### config.mk
export PLATFORM = asap7
export DESIGN_NAME = ddr_scanout_prefetch_flat
export DESIGN_NICKNAME = d
export VERILOG_FILES = /design/src/rtl/ddr_scanout_prefetch_pkg.sv /design/src/rtl/ddr_scanout_prefetch_if.sv /design/src/rtl/ddr_scanout_prefetch_pixel_fifo.sv /design/src/rtl/ddr_scanout_prefetch.sv /design/src/flat_wrapper.sv
export SDC_FILE = /design/constraint.sdc
export NUM_CORES = 1
export LEC_CHECK = 0
export ABC_AREA = 1
export BUFFER_PORTS_ARGS = -buffer_cell BUFx2_ASAP7_75t_R
export CAP_MARGIN = 25
export CORE_MARGIN = 2
export CORE_UTILIZATION = 35
export CORNER = TC
export CTS_BUF_LIST = BUFx16f_ASAP7_75t_R
export DETAILED_ROUTE_END_ITERATION = 7
export PLACE_DENSITY_LB_ADDON = 0.1
export SYNTH_ARGS = -nofsm -noshare
export SYNTH_HDL_FRONTEND = slang
export SYNTH_HIERARCHICAL = 1
export SYNTH_MINIMUM_KEEP_SIZE = 0
export SYNTH_SLANG_ARGS = --single-unit
### constraint.sdc
# times in ps, capacitances in fF
create_clock -name clk133_p -period 560 [get_ports clk133_p]
set_input_delay 56 -clock clk133_p [delete_from_list [all_inputs] [get_ports clk133_p]]
set_output_delay 56 -clock clk133_p [all_outputs]
set_load 0.5 [all_outputs]
### src/rtl/ddr_scanout_prefetch_pkg.sv
// Shared types and constants for the framebuffer scanout prefetcher.
package ddr_scanout_pkg;

  typedef enum logic [1:0] {
    ST_IDLE  = 2'd0,
    ST_FLUSH = 2'd1,
    ST_FETCH = 2'd2,
    ST_DONE  = 2'd3
  } state_t;

  // 640x480 at 16 bpp, one word per pixel
  localparam int DEFAULT_FRAME_WORDS = 307200;

  function automatic int ptr_w(input int depth);
    return (depth > 1) ? $clog2(depth) : 1;
  endfunction

endpackage

### src/rtl/ddr_scanout_prefetch_if.sv
// Read-request / read-return bus between the prefetcher (master) and the Ddr controller (slave).
interface ddr_scanout_prefetch_if #(
  parameter int DATA_WIDTH = 16,
  parameter int ADDR_WIDTH = 24
);
  logic                  rdReq;
  logic [ADDR_WIDTH-1:0] rdAddr;
  logic                  rdAck;
  logic                  rdValid;
  logic [DATA_WIDTH-1:0] readData;

  modport master (output rdReq, rdAddr, input rdAck, rdValid, readData);
  modport slave  (input rdReq, rdAddr, output rdAck, rdValid, readData);
endinterface

### src/rtl/ddr_scanout_prefetch_pixel_fifo.sv
// Show-ahead pixel FIFO: head is visible combinationally, pointers move on the next edge.
module pixel_fifo
  import ddr_scanout_pkg::*;
#(
  parameter  int DATA_WIDTH = 16,
  parameter  int DEPTH      = 32,
  localparam int PW         = ptr_w(DEPTH)
) (
  input  logic                  clk133_p,
  input  logic                  rst,
  input  logic                  i_clr,
  input  logic                  i_push,
  input  logic [DATA_WIDTH-1:0] i_data,
  input  logic                  i_pop,
  output logic [DATA_WIDTH-1:0] o_data,
  output logic                  o_empty,
  output logic                  o_full,
  output logic [PW:0]           o_level
);

  logic [DATA_WIDTH-1:0] r_mem [DEPTH];
  logic [PW-1:0]         r_wr_ptr;
  logic [PW-1:0]         r_rd_ptr;
  logic [PW:0]           r_level;
  logic                  w_do_pop;
  logic                  w_do_push;

  assign o_empty = (r_level == '0);
  assign o_full  = (r_level == (PW+1)'(DEPTH));
  assign o_level = r_level;
  assign o_data  = r_mem[r_rd_ptr];

  // A pop on empty is ignored; a push on full only lands if the head leaves in the same cycle
  assign w_do_pop  = i_pop && !o_empty;
  assign w_do_push = i_push && (!o_full || w_do_pop);

  always_ff @(posedge clk133_p) begin
    if (w_do_push) begin
      r_mem[r_wr_ptr] <= i_data;
    end
  end

  always_ff @(posedge clk133_p or negedge rst) begin
    if (!rst) begin
      r_wr_ptr <= '0;
      r_rd_ptr <= '0;
      r_level  <= '0;
    end else if (i_clr) begin
      r_wr_ptr <= '0;
      r_rd_ptr <= '0;
      r_level  <= '0;
    end else begin
      if (w_do_push) r_wr_ptr <= r_wr_ptr + 1'b1;
      if (w_do_pop)  r_rd_ptr <= r_rd_ptr + 1'b1;
      r_level <= r_level + {{PW{1'b0}}, w_do_push} - {{PW{1'b0}}, w_do_pop};
    end
  end

endmodule

### src/rtl/ddr_scanout_prefetch.sv
// Walks the framebuffer issuing credit-throttled burst reads and buffers the returned pixels.
module ddr_scanout_prefetch
  import ddr_scanout_pkg::*;
#(
  parameter  int DATA_WIDTH  = 16,
  parameter  int ADDR_WIDTH  = 24,
  parameter  int BURST_LEN   = 2,
  parameter  int DEPTH       = 32,
  parameter  int FRAME_WORDS = DEFAULT_FRAME_WORDS,
  localparam int LW          = ptr_w(DEPTH) + 1,
  localparam int RCW         = $clog2(FRAME_WORDS + 1)
) (
  input  logic                   clk133_p,
  input  logic                   rst,
  input  logic                   frameStart,
  input  logic [ADDR_WIDTH-1:0]  baseAddr,
  ddr_scanout_prefetch_if.master ddr,
  input  logic                   pixPop,
  output logic [DATA_WIDTH-1:0]  pixData,
  output logic                   pixValid,
  output logic [LW-1:0]          level,
  output logic                   frameDone,
  output logic                   underflow,
  output logic                   overflow
);

  state_t                r_state, w_state_next;
  logic                  r_rd_req, w_rd_req_next;
  logic [ADDR_WIDTH-1:0] r_rd_addr, w_rd_addr_next;
  logic [RCW-1:0]        r_req_count, w_req_count_next;
  logic [LW-1:0]         r_outstanding, w_outstanding_next;
  logic                  r_frame_done, w_frame_done_next;
  logic                  r_underflow;
  logic                  r_overflow;

  logic                  w_accept;
  logic                  w_beat;
  logic                  w_push;
  logic                  w_clr;
  logic                  w_empty;
  logic                  w_full;
  int                    w_used;

  assign w_accept = r_rd_req && ddr.rdAck;
  // Beats with nothing outstanding are stray and never counted or stored
  assign w_beat   = ddr.rdValid && (r_outstanding != '0);
  assign w_push   = w_beat && (r_state != ST_FLUSH);
  assign w_clr    = (r_state == ST_FLUSH) && (r_outstanding == '0);

  always_comb begin
    w_state_next       = r_state;
    w_rd_addr_next     = r_rd_addr;
    w_req_count_next   = r_req_count;
    w_frame_done_next  = r_frame_done;
    w_outstanding_next = r_outstanding
                       + (w_accept ? LW'(BURST_LEN) : LW'(0))
                       - (w_beat ? LW'(1) : LW'(0));

    if (w_accept) begin
      w_rd_addr_next   = r_rd_addr + ADDR_WIDTH'(BURST_LEN);
      w_req_count_next = r_req_count + RCW'(BURST_LEN);
    end

    case (r_state)
      ST_IDLE:  ;
      ST_FLUSH: if (r_outstanding == '0) w_state_next = ST_FETCH;
      ST_FETCH: begin
        if (w_req_count_next == RCW'(FRAME_WORDS) && w_outstanding_next == '0) begin
          w_state_next      = ST_DONE;
          w_frame_done_next = 1'b1;
        end
      end
      ST_DONE:  ;
      default:  w_state_next = ST_IDLE;
    endcase

    if (frameStart) begin
      w_state_next      = ST_FLUSH;
      w_rd_addr_next    = baseAddr;
      w_req_count_next  = '0;
      w_frame_done_next = 1'b0;
    end

    // Credit check counts beats in flight plus any burst accepted this cycle; pops are ignored
    w_used = (w_clr ? 0 : int'(level)) + int'(r_outstanding) + (w_accept ? BURST_LEN : 0);

    w_rd_req_next = 1'b0;
    if (r_rd_req && !w_accept) begin
      w_rd_req_next = 1'b1;
    end else if (w_state_next == ST_FETCH && (w_used + BURST_LEN <= DEPTH) &&
                 int'(w_req_count_next) < FRAME_WORDS) begin
      w_rd_req_next = 1'b1;
    end
    if (frameStart) w_rd_req_next = 1'b0;
  end

  always_ff @(posedge clk133_p or negedge rst) begin
    if (!rst) begin
      r_state       <= ST_IDLE;
      r_rd_req      <= 1'b0;
      r_rd_addr     <= '0;
      r_req_count   <= '0;
      r_outstanding <= '0;
      r_frame_done  <= 1'b0;
      r_underflow   <= 1'b0;
      r_overflow    <= 1'b0;
    end else begin
      r_state       <= w_state_next;
      r_rd_req      <= w_rd_req_next;
      r_rd_addr     <= w_rd_addr_next;
      r_req_count   <= w_req_count_next;
      r_outstanding <= w_outstanding_next;
      r_frame_done  <= w_frame_done_next;
      r_underflow   <= r_underflow | (pixPop & w_empty);
      r_overflow    <= r_overflow | (w_push & w_full & ~pixPop);
    end
  end

  pixel_fifo #(
    .DATA_WIDTH (DATA_WIDTH),
    .DEPTH      (DEPTH)
  ) u_fifo (
    .clk133_p (clk133_p),
    .rst      (rst),
    .i_clr    (w_clr),
    .i_push   (w_push),
    .i_data   (ddr.readData),
    .i_pop    (pixPop),
    .o_data   (pixData),
    .o_empty  (w_empty),
    .o_full   (w_full),
    .o_level  (level)
  );

  assign ddr.rdReq  = r_rd_req;
  assign ddr.rdAddr = r_rd_addr;
  assign pixValid   = !w_empty;
  assign frameDone  = r_frame_done;
  assign underflow  = r_underflow;
  assign overflow   = r_overflow;

endmodule

### src/flat_wrapper.sv
// flat-port wrapper written by rule: the top's interface ports become plain ports
module ddr_scanout_prefetch_flat import ddr_scanout_pkg::*;
#(
  parameter  int DATA_WIDTH  = 16,
  parameter  int ADDR_WIDTH  = 24,
  parameter  int BURST_LEN   = 2,
  parameter  int DEPTH       = 32,
  parameter  int FRAME_WORDS = DEFAULT_FRAME_WORDS,
  localparam int LW          = ptr_w(DEPTH) + 1,
  localparam int RCW         = $clog2(FRAME_WORDS + 1)
)
  (clk133_p, rst, frameStart, baseAddr, pixPop, pixData, pixValid, level, frameDone, underflow, overflow, ddr_rdReq, ddr_rdAddr, ddr_rdAck, ddr_rdValid, ddr_readData);
  ddr_scanout_prefetch_if #(.DATA_WIDTH(DATA_WIDTH), .ADDR_WIDTH(ADDR_WIDTH)) ddr_i ();
  input  logic clk133_p;
  input  logic rst;
  input  logic frameStart;
  input  logic [ADDR_WIDTH-1:0] baseAddr;
  input  logic pixPop;
  output logic [DATA_WIDTH-1:0] pixData;
  output logic pixValid;
  output logic [LW-1:0] level;
  output logic frameDone;
  output logic underflow;
  output logic overflow;
  output wire logic [$bits(ddr_i.rdReq)-1:0] ddr_rdReq;
  output wire logic [$bits(ddr_i.rdAddr)-1:0] ddr_rdAddr;
  input wire logic [$bits(ddr_i.rdAck)-1:0] ddr_rdAck;
  input wire logic [$bits(ddr_i.rdValid)-1:0] ddr_rdValid;
  input wire logic [$bits(ddr_i.readData)-1:0] ddr_readData;
  assign ddr_rdReq = ddr_i.rdReq;
  assign ddr_rdAddr = ddr_i.rdAddr;
  assign ddr_i.rdAck = ddr_rdAck;
  assign ddr_i.rdValid = ddr_rdValid;
  assign ddr_i.readData = ddr_readData;
  ddr_scanout_prefetch #(.DATA_WIDTH(DATA_WIDTH), .ADDR_WIDTH(ADDR_WIDTH), .BURST_LEN(BURST_LEN), .DEPTH(DEPTH), .FRAME_WORDS(FRAME_WORDS)) u_core (.clk133_p(clk133_p), .rst(rst), .frameStart(frameStart), .baseAddr(baseAddr), .ddr(ddr_i), .pixPop(pixPop), .pixData(pixData), .pixValid(pixValid), .level(level), .frameDone(frameDone), .underflow(underflow), .overflow(overflow));
endmodule
# Word-level counts from Yosys, hierarchy flattened
# Memories as Yosys holds them, arrays and structs flattened.
# Index checks and enable logic that the tools add are counted.
dict set report word_totals {
  in_bits 46
  latchBits 0
  register_bits 71
  romBits 0
  ram_bits 512
  n_memories 1
  output_inout_bits 51
}
# memory words width read_ports rd_clocked_by_memory_dff wr line
set memory_table {}
lappend memory_table {u_core.u_fifo.r_mem 32 16 1 0 1 ddr_scanout_prefetch_pixel_fifo.sv:21} ;# logic [DATA_WIDTH-1:0] r_mem [DEPTH];
dict set report classes {
  n_mux 25
  bitwise 6
  eq_ne 6
  n_reduce_logical 24
  n_shift 0
  mul 0
  addsub 11
  n_div 0
  magnitude_cmp 2
}
# op count
set ops {}
lappend ops {{$mux 24} 2}
lappend ops {{$mux 19} 2}
lappend ops {{$add 32x3->32 const B} 1}
lappend ops {{$add 32x32->32} 1}
lappend ops {{$add 32x7->32} 1}
lappend ops {{$le 32x7->1 const B} 1}
lappend ops {{$add 24x2->24 const B} 1}
lappend ops {{$mux 5} 4}
lappend ops {{$add 19x2->19 const B} 1}
lappend ops {{$eq 19x19->1 const B} 1}
lappend ops {{$lt 19x19->1 const B} 1}
lappend ops {{$logic_not 6->1} 3}
lappend ops {{$mux 6} 2}
lappend ops {{$add 5x1->5 const B} 2}
lappend ops {{$logic_and 1x1->1} 10}
lappend ops {{$mux 2} 5}
lappend ops {{$reduce_bool 2->1} 5}
lappend ops {{$mux 1} 9}
lappend ops {{$add 6x1->6} 1}
lappend ops {{$add 6x6->6} 1}
lappend ops {{$eq 6x6->1 const B} 1}
lappend ops {{$reduce_bool 6->1} 1}
lappend ops {{$sub 6x1->6} 1}
lappend ops {{$sub 6x6->6} 1}
lappend ops {{10 further kinds} 16}

# Longest topological paths before layout
# Gate-level depths: netlist of the first run.
dict set report logic_depth {
  ltp_word 15
  depth_mapped 15
  depth_no_buf 14
}

# Hierarchy
# Netlist of the first run, hierarchy kept.
# module cells_per_inst n_inst area_each_um2
set by_module_without_submodules {}
lappend by_module_without_submodules {pixel_fifo 2832 1 362.823}
lappend by_module_without_submodules {ddr_scanout_prefetch 451 1 58.728}

# Worst setup path after synthesis of the first run
# No wires, ideal clock.
dict set report synth_timing {
  kind {reg2reg}
  from {register u_core.r_outstanding[2]}
  to {register u_core.u_fifo.r_level[4] (netlist: u_core/u_fifo/o_level[4])}
  setup_time_ps 20.4
  setup_slack_ps 126.8
  required_time_ps 539.6
  stages_incl_launch_ff 14
  n_path_buf 0
  period_less_slack_ps 433.2
  t_arrival_ps 412.8
  cell_sequence {DFFASRHQNx1 NAND2x1 NOR2x2 NAND2x1 AND3x1 INVx1 NAND2x1 INVx1 OAI21x1 FAx1 NAND2x1 OA21x2 XOR2x2 NOR2x1}
}
dict set report synth_between {
  elab_chain_len 7
}
# element line
set synth_lines {}
lappend synth_lines {{start, declared} ddr_scanout_prefetch.sv:31} ;# logic [LW-1:0] r_outstanding, w_outstanding_next;
lappend synth_lines {{start signal, assigned} ddr_scanout_prefetch.sv:112} ;# r_outstanding <= w_outstanding_next;
lappend synth_lines {{$reduce_bool 6->1} ddr_scanout_prefetch.sv:46} ;# assign w_beat = ddr.rdValid && (r_outstanding != '0);
lappend synth_lines {{$logic_and 1x1->1} ddr_scanout_prefetch.sv:46}
lappend synth_lines {{$logic_and 1x1->1} ddr_scanout_prefetch.sv:47} ;# assign w_push = w_beat && (r_state != ST_FLUSH);
lappend synth_lines {{net u_core.w_push} ddr_scanout_prefetch.sv:38} ;# logic w_push;
lappend synth_lines {{$logic_and 1x1->1} ddr_scanout_prefetch_pixel_fifo.sv:35} ;# assign w_do_push = i_push && (!o_full || w_do_pop);
lappend synth_lines {{$add 6x1->6} ddr_scanout_prefetch_pixel_fifo.sv:55} ;# r_level <= r_level + {{PW{1'b0}}, w_do_push} - {{PW{1'b0}}, w_do_pop};
lappend synth_lines {{$sub 6x1->6} ddr_scanout_prefetch_pixel_fifo.sv:55}
lappend synth_lines {{$mux 6} ddr_scanout_prefetch_pixel_fifo.sv:48} ;# end else if (i_clr) begin
lappend synth_lines {{end signal, assigned} ddr_scanout_prefetch_pixel_fifo.sv:55}
lappend synth_lines {{end, declared} ddr_scanout_prefetch_pixel_fifo.sv:24} ;# logic [PW:0] r_level;
# The timed path passes the listed nets, and every way through them passes these cells.
# A chain may end at the register's enable or synchronous reset.

# Final worst setup path of the first run
dict set report layout_timing {
  from {register u_core.u_fifo.r_rd_ptr[1]}
  to {output pixData[4]}
}
dict set report layout_between {
  elab_chain_len 1
}
# element line
set layout_lines {}
lappend layout_lines {{start, declared} ddr_scanout_prefetch_pixel_fifo.sv:23} ;# logic [PW-1:0] r_rd_ptr;
lappend layout_lines {{start signal, assigned} ddr_scanout_prefetch_pixel_fifo.sv:54} ;# if (w_do_pop) r_rd_ptr <= r_rd_ptr + 1'b1;
lappend layout_lines {{$mem_v2 32x16} -}
lappend layout_lines {{end, declared} flat_wrapper.sv:19} ;# output logic [DATA_WIDTH-1:0] pixData;
# No other way between the ends.

==> flow_metrics.tcl, run 1 <==
set metrics [dict create \
    synth.area.top_cells "DFFHQNx1 (35%), AO21x1 (11%), NOR2x1 (7.9%)" \
    postCtsHoldBufs 16 \
    power.density_nw_per_um2 8914 \
    hold_class "primary input to flip-flop" \
    overflow 0 \
    nets 3381 \
    vdd_drop_max_v 0.004579 \
    h-tree-depth 2 \
    firstDrtPassIters 4 \
    cts_tree "done" \
    path_clk_slew_ps 17 \
    status "completed" \
    finalCriticalPeriod_ps 528.6 \
    ant_nets 0 \
    yosys.area.top_type "DFFHQNx1" \
    layout_common_cells "DFFHQNx1 (512), AO21x1 (510), INVx1 (443), NOR2x1 (381), OA21x2 (312)" \
    clk_latency_ps 82 \
    synthSimpleGateAreaFrac_pct 18.86 \
    max_slew_margin_pct 18.65 \
    ys_ff_latch 582 \
    cts_buffers 36 \
    tightest_slew_ps 260.3 \
    vias_per_cell 7.841 \
    grt_usage_pct 8.803 \
    yosysWarnings 34 \
    dp_slack_ps 52.72 \
    critPathArrivalTime_ps 473 \
    fillers 5718 \
    io_pins 97 \
    synth_compound_area_share_pct 28.47 \
    hold_ws_ps 10.33 \
    start_util_pct 35.52 \
    end_kind "primary output" \
    max_stage_delay_ps 83 \
    synth_comb_area_leader "compound AO/OA/AOI/OAI gates" \
    placed_cell_area_um2 428.4 \
    fmax_ghz 1.892 \
    place_congestion 0.5488 \
    ctsResizeCount 0 \
    die_area_um2 1498 \
    drc 0 \
    path_cells "NOR2x1, BUFx10, AOI221x1, AO221x1, AO21x1, NAND2x1, BUFx2" \
    die_width_um 38.70 \
    yosysSeqAreaShare_pct 41.71 \
    layout_commonest_cell "DFFHQNx1" \
    grt_pass1_vias 25720 \
    synth_xor_area_share_pct 1.300 \
    grt_pass1_wl_um 16120 \
    cts_setup_buffers 0 \
    die_h_um 38.70 \
    wl_per_cell_um 3.061 \
    dp_hpwl_um 6884 \
    startpoint_type "flip-flop" \
    grt_setup_unrepaired "false" \
    drive_above_1_share_pct 21.89 \
    postLayoutCellArea_um2 443.8 \
    io_buffers 96 \
    leakagePower_nw 392.8 \
    syn_to_final_growth_pct 5.271 \
    yosys.area.top_type_share_pct 35.42 \
    path_class "flip-flop to primary output" \
    cts-root-buf "BUFx16f" \
    synth_adder_area_share_pct 0.1937 \
    fin_worst_skew_ps 7.952 \
    critical-path-slowest-cell "DFFASRHQNx1" \
    maxSlewViolCount 0 \
    maxCapViolCount 0 \
    crit_fanout 115 \
    clkSinkCount 582 \
    vias 28820 \
    wl_um 11250 \
    setup_slack_ps 31.38 \
    setup_tns_ps 0 \
    period_share_pct 94.40 \
    cp.required_ps 504 \
    async_reset_ff_share_pct 12.03 \
    diodes 0 \
    synth_area_um2 421.6 \
    syn_area_per_cell_um2 0.1284 \
    drtIter0Drc 532 \
    synthFlopType "DFFHQNx1" \
    yosysUniqueCellTypes 48 \
    final-setup-viol-count 0 \
    grt_max_degree 130 \
    syn_inst 3283 \
    hold_viol 0 \
    rows 127 \
    core-area_um2 1187 \
    cts.path.max_buffers 3 \
]
[where the power goes]
group          total [mW]  internal (mW)  switching [mW]  leakage, nW
clock               0.967          0.494           0.473         21.7
combinational        1.66          0.667           0.988          249
sequential           1.33           1.29          0.0473          122
total                3.96           2.45            1.51          393
[cell type report]
| cell class | count | area [µm²] | area share [%] |
|---|---|---|---|
| Multi-Input combinational cell | 2009 | 205.8 | 46.37 |
| Tap cell | 318 | 9.273 | 2.090 |
| Clock inverter | 25 | 1.706 | 0.3844 |
| Clock buffer | 39 | 12.51 | 2.819 |
| Timing Repair Buffer | 184 | 15.69 | 3.535 |
| Sequential cell | 582 | 175.8 | 39.62 |
| Tie cell | 70 | 3.062 | 0.6900 |
| Inverter | 448 | 19.90 | 4.485 |
[flip-flops by register name (all words and copies together), names as in the netlist]
register	flops
u_core/overflow	1
u_core/ddr.rdAddr	24
u_core/r_outstanding	6
u_core/u_fifo/o_level	6
u_core/r_state	2
u_core/u_fifo/r_rd_ptr	5
u_core/ddr.rdReq	1
u_core/frameDone	1
u_core/u_fifo/r_wr_ptr	5
u_core/r_req_count	18
u_core/underflow	1
u_core/u_fifo/r_mem	512
[logic make-up (layout without fill, tap and decap cells)]
logic type                 Yosys count  in the layout
AOI/OAI and AO/OA                 1121           1121
and+or+nand+nor                    850            850
buffers and inverters              690            696
DFF                                582            582
xor gates and xnor gates            34             34
adders and majority gates            4              4
other                                2             70
[routing by layer]
metal  GRT usage (%)  wire length [µm]  vias to the layer above
M1                 -                 -                    10740
M2             21.16              4747                    16590
M3             18.02              5428                     1374
M4             2.048               832                      114
M5             1.387               242                        0
M6                 0                 0                        0
M7                 0                 0                        -
[worst max-delay path, delay by kind of cell (launching register included)]
kind / cells / cell delay (ps)
buffers and inverters: 2 / 79
AOI/OAI and AO/OA: 3 / 123
and+or+nand+nor: 2 / 42
DFF: 1 / 83
[worst paths after layout]
kind	slack, ps	cells after the start	endpoint	start
max	31	7	pixData[4]	u_core/u_fifo/r_rd_ptr[1]
max in group asynchronous	426	3	u_core/ddr.rdAddr[17]	rst
min reg2reg	60	1	u_core/frameDone	u_core/frameDone
min	10	2	u_core/underflow	pixPop
max reg2reg	43	12	u_core/u_fifo/r_mem[3][5]	u_core/r_outstanding[3]
min in group asynchronous	22	2	u_core/r_outstanding[3]	rst
[cell usage after synthesis, drive strengths merged, types with 2 or more instances]
library cell and number:
FA 4, AO22 13, AO21 536, AND3 39
AOI21 30, AOI22 3, XOR2 25, OA211 18
XNOR2 9, OR2 4, NOR2 388, DFFHQN 512
AOI221 79, INV 448, OAI21 66, NAND2 336
NOR3 9, OAI22 3, OR3 10, DFFASRHQN 70
AND4 15, TIEHI 2, OR4 2, BUF 242
OA21 312, AND2 35, NAND3 11, AO221 58
[through the flow]
| step | power, mW | cells | util, % |
|---|---|---|---|
| floorplan | 2.706 | 3351 | - |
| CTS | 3.982 | 3675 | 37.39 |
| finish | 3.956 | 3675 | 37.39 |
| global route | 4.091 | 3675 | 37.39 |
| global placement | 3.032 | 3595 | 36.09 |
| detailed placement | 3.033 | 3595 | 36.09 |
Note: power is estimated with default switching activity, not from simulation.
==> inputs of run 2 (changes only) <==
--- a/config.mk
+++ b/config.mk
@@ -13,7 +13,7 @@
 export CORNER = TC
 export CTS_BUF_LIST = BUFx16f_ASAP7_75t_R
 export DETAILED_ROUTE_END_ITERATION = 7
-export PLACE_DENSITY_LB_ADDON = 0.1
+export PLACE_DENSITY = 0.54
 export SYNTH_ARGS = -nofsm -noshare
 export SYNTH_HDL_FRONTEND = slang
 export SYNTH_HIERARCHICAL = 1
==> constraint.sdc (replaced) <==
# times in ps, capacitances in fF
create_clock -name clk133_p -period 560 [get_ports clk133_p]
set_input_delay 56 -clock clk133_p [delete_from_list [all_inputs] [get_ports clk133_p]]
set_output_delay 56 -clock clk133_p [all_outputs]
set_load 5 [all_outputs]
==> flow_metrics.tcl, run 2 (synthesis results as in run 1) <==
set metrics [dict create \
    max_slew_margin_pct 20.57 \
    drtIter0Drc 538 \
    hold_class "primary input to asynchronous set/reset pin" \
    path_clk_slew_ps 15 \
    fmax_ghz 1.852 \
    ff2ff_setup_slack_ps 61 \
    stdcell_count 3667 \
    leakagePower_nw 394.4 \
    core-area_um2 1187 \
    cts_buffers 35 \
    cts_tree "done" \
    vias 28250 \
    r2r_cells 11 \
    grt_usage_pct 8.080 \
    power.density_nw_per_um2 9109 \
    reg2reg_from "u_core/r_outstanding[2]" \
    r2r-end "u_core/u_fifo/r_mem[9][4]" \
    path_class "flip-flop to primary output" \
    fin_worst_skew_ps 10.27 \
    diodes 0 \
    io_buffers 96 \
    end_kind "primary output" \
    place_congestion 0.5509 \
    critPathArrivalTime_ps 484 \
    setup_tns_ps 0 \
    vdd_drop_max_v 0.004131 \
    start_util_pct 35.52 \
    layout_commonest_cell "DFFHQNx1" \
    drive_above_1_share_pct 21.74 \
    grt_setup_unrepaired "false" \
    io_pins 97 \
    largest_register_ff_count 512 \
    grt_max_degree 130 \
    drc 0 \
    path_cells "INVx4, BUFx10, OA21x2, OA21x2, OAI21x1, AO21x1, AO21x1, NAND2x1, BUFx2" \
    maxSlewViolCount 0 \
    clkSinkCount 582 \
    crit_fanout 129 \
    cts.path.max_buffers 3 \
    grt_pass1_vias 23940 \
    overflow 0 \
    period_share_pct 96.41 \
    tightest_slew_ps 254.2 \
    firstDrtPassIters 4 \
    die_width_um 38.70 \
    ctsResizeCount 0 \
    regMostFlops "u_core/u_fifo/r_mem" \
    final-setup-viol-count 0 \
    rows 127 \
    die_h_um 38.70 \
    dp.cells 3594 \
    wl_per_cell_um 2.837 \
    critical-path-slowest-cell "DFFASRHQNx1" \
    cts-root-buf "BUFx16f" \
    syn_to_final_growth_pct 5.402 \
    finalCriticalPeriod_ps 539.9 \
    max_stage_delay_ps 99 \
    wl_um 10400 \
    hold_viol 0 \
    die_area_um2 1498 \
    ant_nets 0 \
    maxCapViolCount 0 \
    dp_hpwl_um 6511 \
    layout_common_cells "DFFHQNx1 (512), AO21x1 (510), INVx1 (442), NOR2x1 (381), OA21x2 (312)" \
    nets 3374 \
    grt_pass1_wl_um 14910 \
    vias_per_cell 7.705 \
    startpoint_type "flip-flop" \
    cts_setup_buffers 0 \
    clk_latency_ps 82 \
    h-tree-depth 2 \
    status "completed" \
    cp.required_ps 504 \
]
run 2: how the worst max path moves through the flow:
| stage | start | end | slack, ps | cells after the start |
|---|---|---|---|---|
| floorplan | u_core/r_outstanding[2] | u_core/u_fifo/o_level[4] | 126 | 13 |
| global placement | u_core/r_outstanding[2] | u_core/u_fifo/r_mem[5][8] | 71 | 12 |
| CTS | u_core/u_fifo/r_rd_ptr[1] | pixData[11] | 14 | 9 |
| detailed placement | u_core/r_outstanding[2] | u_core/u_fifo/r_mem[5][8] | 66 | 12 |
| global route | u_core/u_fifo/r_rd_ptr[1] | pixData[11] | 2 | 9 |
| finish | u_core/u_fifo/r_rd_ptr[0] | pixData[15] | 20 | 9 |
run 2: area by class of cell:
type,instances,area (µm²)
Clock buffer,41,13.15
Sequential cell,582,175.8
Tie cell,70,3.062
Multi-Input combinational cell,2009,205.8
Clock inverter,21,1.312
Tap cell,318,9.273
Inverter,448,19.90
Fill cell,5757,742.6
Timing Repair Buffer,178,15.99
run 2: report_power, final:
part	switching, mW	leakage [nW]	internal (mW)
clock network	0.462	22.2	0.515
logic	1.04	250	0.688
registers	0.0525	122	1.29
run 2: routing by layer:
layer	part of all wire, %	GRT usage, %	wire length [µm]	vias to the layer above
M1	-	-	-	10720
M2	46	20.78	4739	16230
M3	45	15.44	4708	1190
M4	7.0	1.784	726	109
M5	2.2	1.342	228	2
M6	0	0	0	0
M7	0	0	0	-
run 2: critical path, delay by kind of cell, from the launching register on:
family,cells,cell delay [ps]
compound gates,5,129
buf+inv,3,112
flops,1,99
simple gates,1,22
run 2: stage by stage:
stage                     utilization, %  worst slack, ps  power, mW  hold WS (ps)  instance area [µm²]
after global routing               37.44            2.300      4.179         3.294                444.3
after detailed placement           36.15            66.44      3.118         59.34                429.1
after CTS                          37.44            13.70      4.072        0.3053                444.3
after global placement             36.15            70.79      3.118         58.94                429.1
final                              37.44            20.08      4.047         5.600                444.3
after floorplan                        -            126.0      2.797         34.84                424.5
run 2: what timing repair did:
item	CTS	global route
setup endpoints to repair	0	0
hold buffers	11	0
endpoints found under the hold margin	11	0
==> inputs of run 3 (changes only) <==
--- a/config.mk
+++ b/config.mk
@@ -7,13 +7,12 @@
 export LEC_CHECK = 0
 export ABC_AREA = 1
 export BUFFER_PORTS_ARGS = -buffer_cell BUFx2_ASAP7_75t_R
-export CAP_MARGIN = 25
 export CORE_MARGIN = 2
-export CORE_UTILIZATION = 35
+export CORE_UTILIZATION = 45
 export CORNER = TC
 export CTS_BUF_LIST = BUFx16f_ASAP7_75t_R
 export DETAILED_ROUTE_END_ITERATION = 7
-export PLACE_DENSITY = 0.54
+export PLACE_DENSITY = 0.65
 export SYNTH_ARGS = -nofsm -noshare
 export SYNTH_HDL_FRONTEND = slang
 export SYNTH_HIERARCHICAL = 1
==> flow_metrics.tcl, run 3 (synthesis results as in run 1) <==
set metrics [dict create \
    status "completed" \
    fin_worst_skew_ps 9.563 \
    vdd_drop_max_v 0.005767 \
    power_frac_comb_pct 43.4 \
    regMostFlops "u_core/u_fifo/r_mem" \
    clk_latency_ps 79 \
    layout_common_cells "DFFHQNx1 (512), AO21x1 (510), INVx1 (446), NOR2x1 (381), OA21x2 (312)" \
    maxSlewViolCount 0 \
    io_pins 97 \
    power.density_nw_per_um2 8951 \
    cp.required_ps 504 \
    wl_um 9969 \
    fmax_ghz 1.926 \
    cts.path.max_buffers 3 \
    p_int_mw 2.404 \
    use_m3_pct 18.74 \
    placed_cell_area_um2 426.3 \
    syn_to_final_growth_pct 4.389 \
    end_kind "primary output" \
    max_slew_margin_pct 19.20 \
    critPathBufInv 2 \
    nets 3365 \
    die_width_um 34.61 \
    cts_tree "done" \
    drc 0 \
    period_share_pct 92.70 \
    rows 112 \
    switching_power_mw 1.534 \
    cts_setup_buffers 0 \
    path_class "flip-flop to primary output" \
    startpoint_type "flip-flop" \
    critical-path-slowest-cell "DFFASRHQNx1" \
    busiest_layer "M2" \
    postLayoutCellArea_um2 440.1 \
    grt_pass1_wl_um 14610 \
    critPathArrivalTime_ps 463 \
    hold_class "primary input to flip-flop" \
    cts_buffers 34 \
    hold_ws_ps 6.956 \
    dp_hpwl_um 6072 \
    drive_above_1_share_pct 21.34 \
    die_h_um 34.61 \
    firstDrtPassIters 6 \
    leakagePower_nw 387.9 \
    grt_usage_pct 9.723 \
    finalCriticalPeriod_ps 519.1 \
    timing.critical_path.mode_cell "NAND2x1" \
    p_clk_share_pct 22.7 \
    h-tree-depth 2 \
    max_stage_delay_ps 84 \
    gr-usage-m2_pct 24.91 \
    die_area_um2 1198 \
    grt_setup_unrepaired "false" \
    largest_register_ff_count 512 \
    switching_share_pct 38.96 \
    vias_per_cell 7.839 \
    path_clk_slew_ps 17 \
    tightest_slew_ps 258.6 \
    io_buffers 96 \
    wl_per_cell_um 2.755 \
    setup_tns_ps 0 \
    cts-root-buf "BUFx16f" \
    p_total_mw 3.939 \
    final-setup-viol-count 0 \
    seq_power_share_pct 33.9 \
    drtIter0Drc 629 \
    clkSinkCount 582 \
    maxCapViolCount 0 \
    path_cells "NOR2x1, BUFx10, AOI221x1, NAND2x1, OA211x2, OAI21x1, NAND2x1, BUFx2" \
    diodes 0 \
    start_util_pct 45.69 \
    layout_commonest_cell "DFFHQNx1" \
    crit_family "buffers and inverters" \
    use_m4_pct 2.362 \
    crit_fanout 120 \
    ant_nets 0 \
    hold_viol 0 \
    core-area_um2 922.6 \
    grt_max_degree 121 \
    grt_pass1_vias 24220 \
    place_congestion 0.5583 \
    vias 28360 \
    overflow 0 \
]
run 3: changes by cell type in the layout (fill, tap and decap cells not counted), moves of 2 or more:
cell     delta
BUFx16f     -6
BUFx3       +2
BUFx6f      -8
INVx1       +4
INVx2       -3
run 3: worst reg2reg max path, stage by stage (launching register included):
cell and delay [ps]:
DFFASRHQNx1 82, NAND2x1 39, NOR2x2 26, NAND2x1 20
AND3x1 37, INVx1 19, AOI21x1 35, AND3x1 83
BUFx3 42, NAND2x2 10, BUFx3 34, NOR2x1 45
AO21x1 20
run 3: power by group through the flow:
stage | combinational (mW) | sequential, mW | clock [mW]
2_1_floorplan | 1.43 | 1.36 | 0
3_3_place_gp | 1.71 | 1.37 | 0
3_5_place_dp | 1.71 | 1.37 | 0
4_1_cts | 1.72 | 1.34 | 0.898
5_1_grt | 1.79 | 1.33 | 0.935
6_report | 1.71 | 1.33 | 0.895
run 3: final cells by class:
cell class / count / area (µm²)
Timing Repair Buffer: 170 / 14.36
Inverter: 448 / 19.90
Fill cell: 4692 / 482.6
Clock inverter: 23 / 1.677
Tap cell: 281 / 8.194
Multi-Input combinational cell: 2009 / 205.8
Sequential cell: 582 / 175.8
Clock buffer: 35 / 11.23
Tie cell: 70 / 3.062
run 3: per-stage QoR:
step	std cells	setup slack [ps]	utilization (%)
2_1_floorplan	3351	126.0	-
3_3_place_gp	3549	56.60	46.21
3_5_place_dp	3549	52.43	46.21
4_1_cts	3618	44.26	47.70
5_1_grt	3618	29.57	47.70
6_report	3618	40.89	47.70
run 3: final timing paths:
| path | start | endpoint | slack [ps] | cells past startpoint |
|---|---|---|---|---|
| setup / recovery | u_core/u_fifo/r_rd_ptr[1] | pixData[6] | 41 | 8 |
| hold / removal | pixPop | u_core/underflow | 7 | 2 |
| setup reg to reg | u_core/r_outstanding[2] | u_core/u_fifo/r_mem[11][2] | 51 | 12 |
| hold reg to reg | u_core/frameDone | u_core/frameDone | 59 | 1 |
| max in group asynchronous | rst | u_core/ddr.rdAddr[13] | 413 | 2 |
| min in group asynchronous | rst | u_core/u_fifo/o_level[2] | 15 | 1 |
run 3: timing repair:
item | CTS | global route
hold buffers | 11 | 0
hold endpoints to repair | 11 | 0
gates resized for setup | 0 | 0
run 3: layer usage:
metal / routed length [µm] / vias to the layer above
M5: 204 / 0
M4: 1092 / 124
M2: 4112 / 15960
M1: - / 10700
M3: 4560 / 1578
M7: 0 / -
M6: 0 / 0
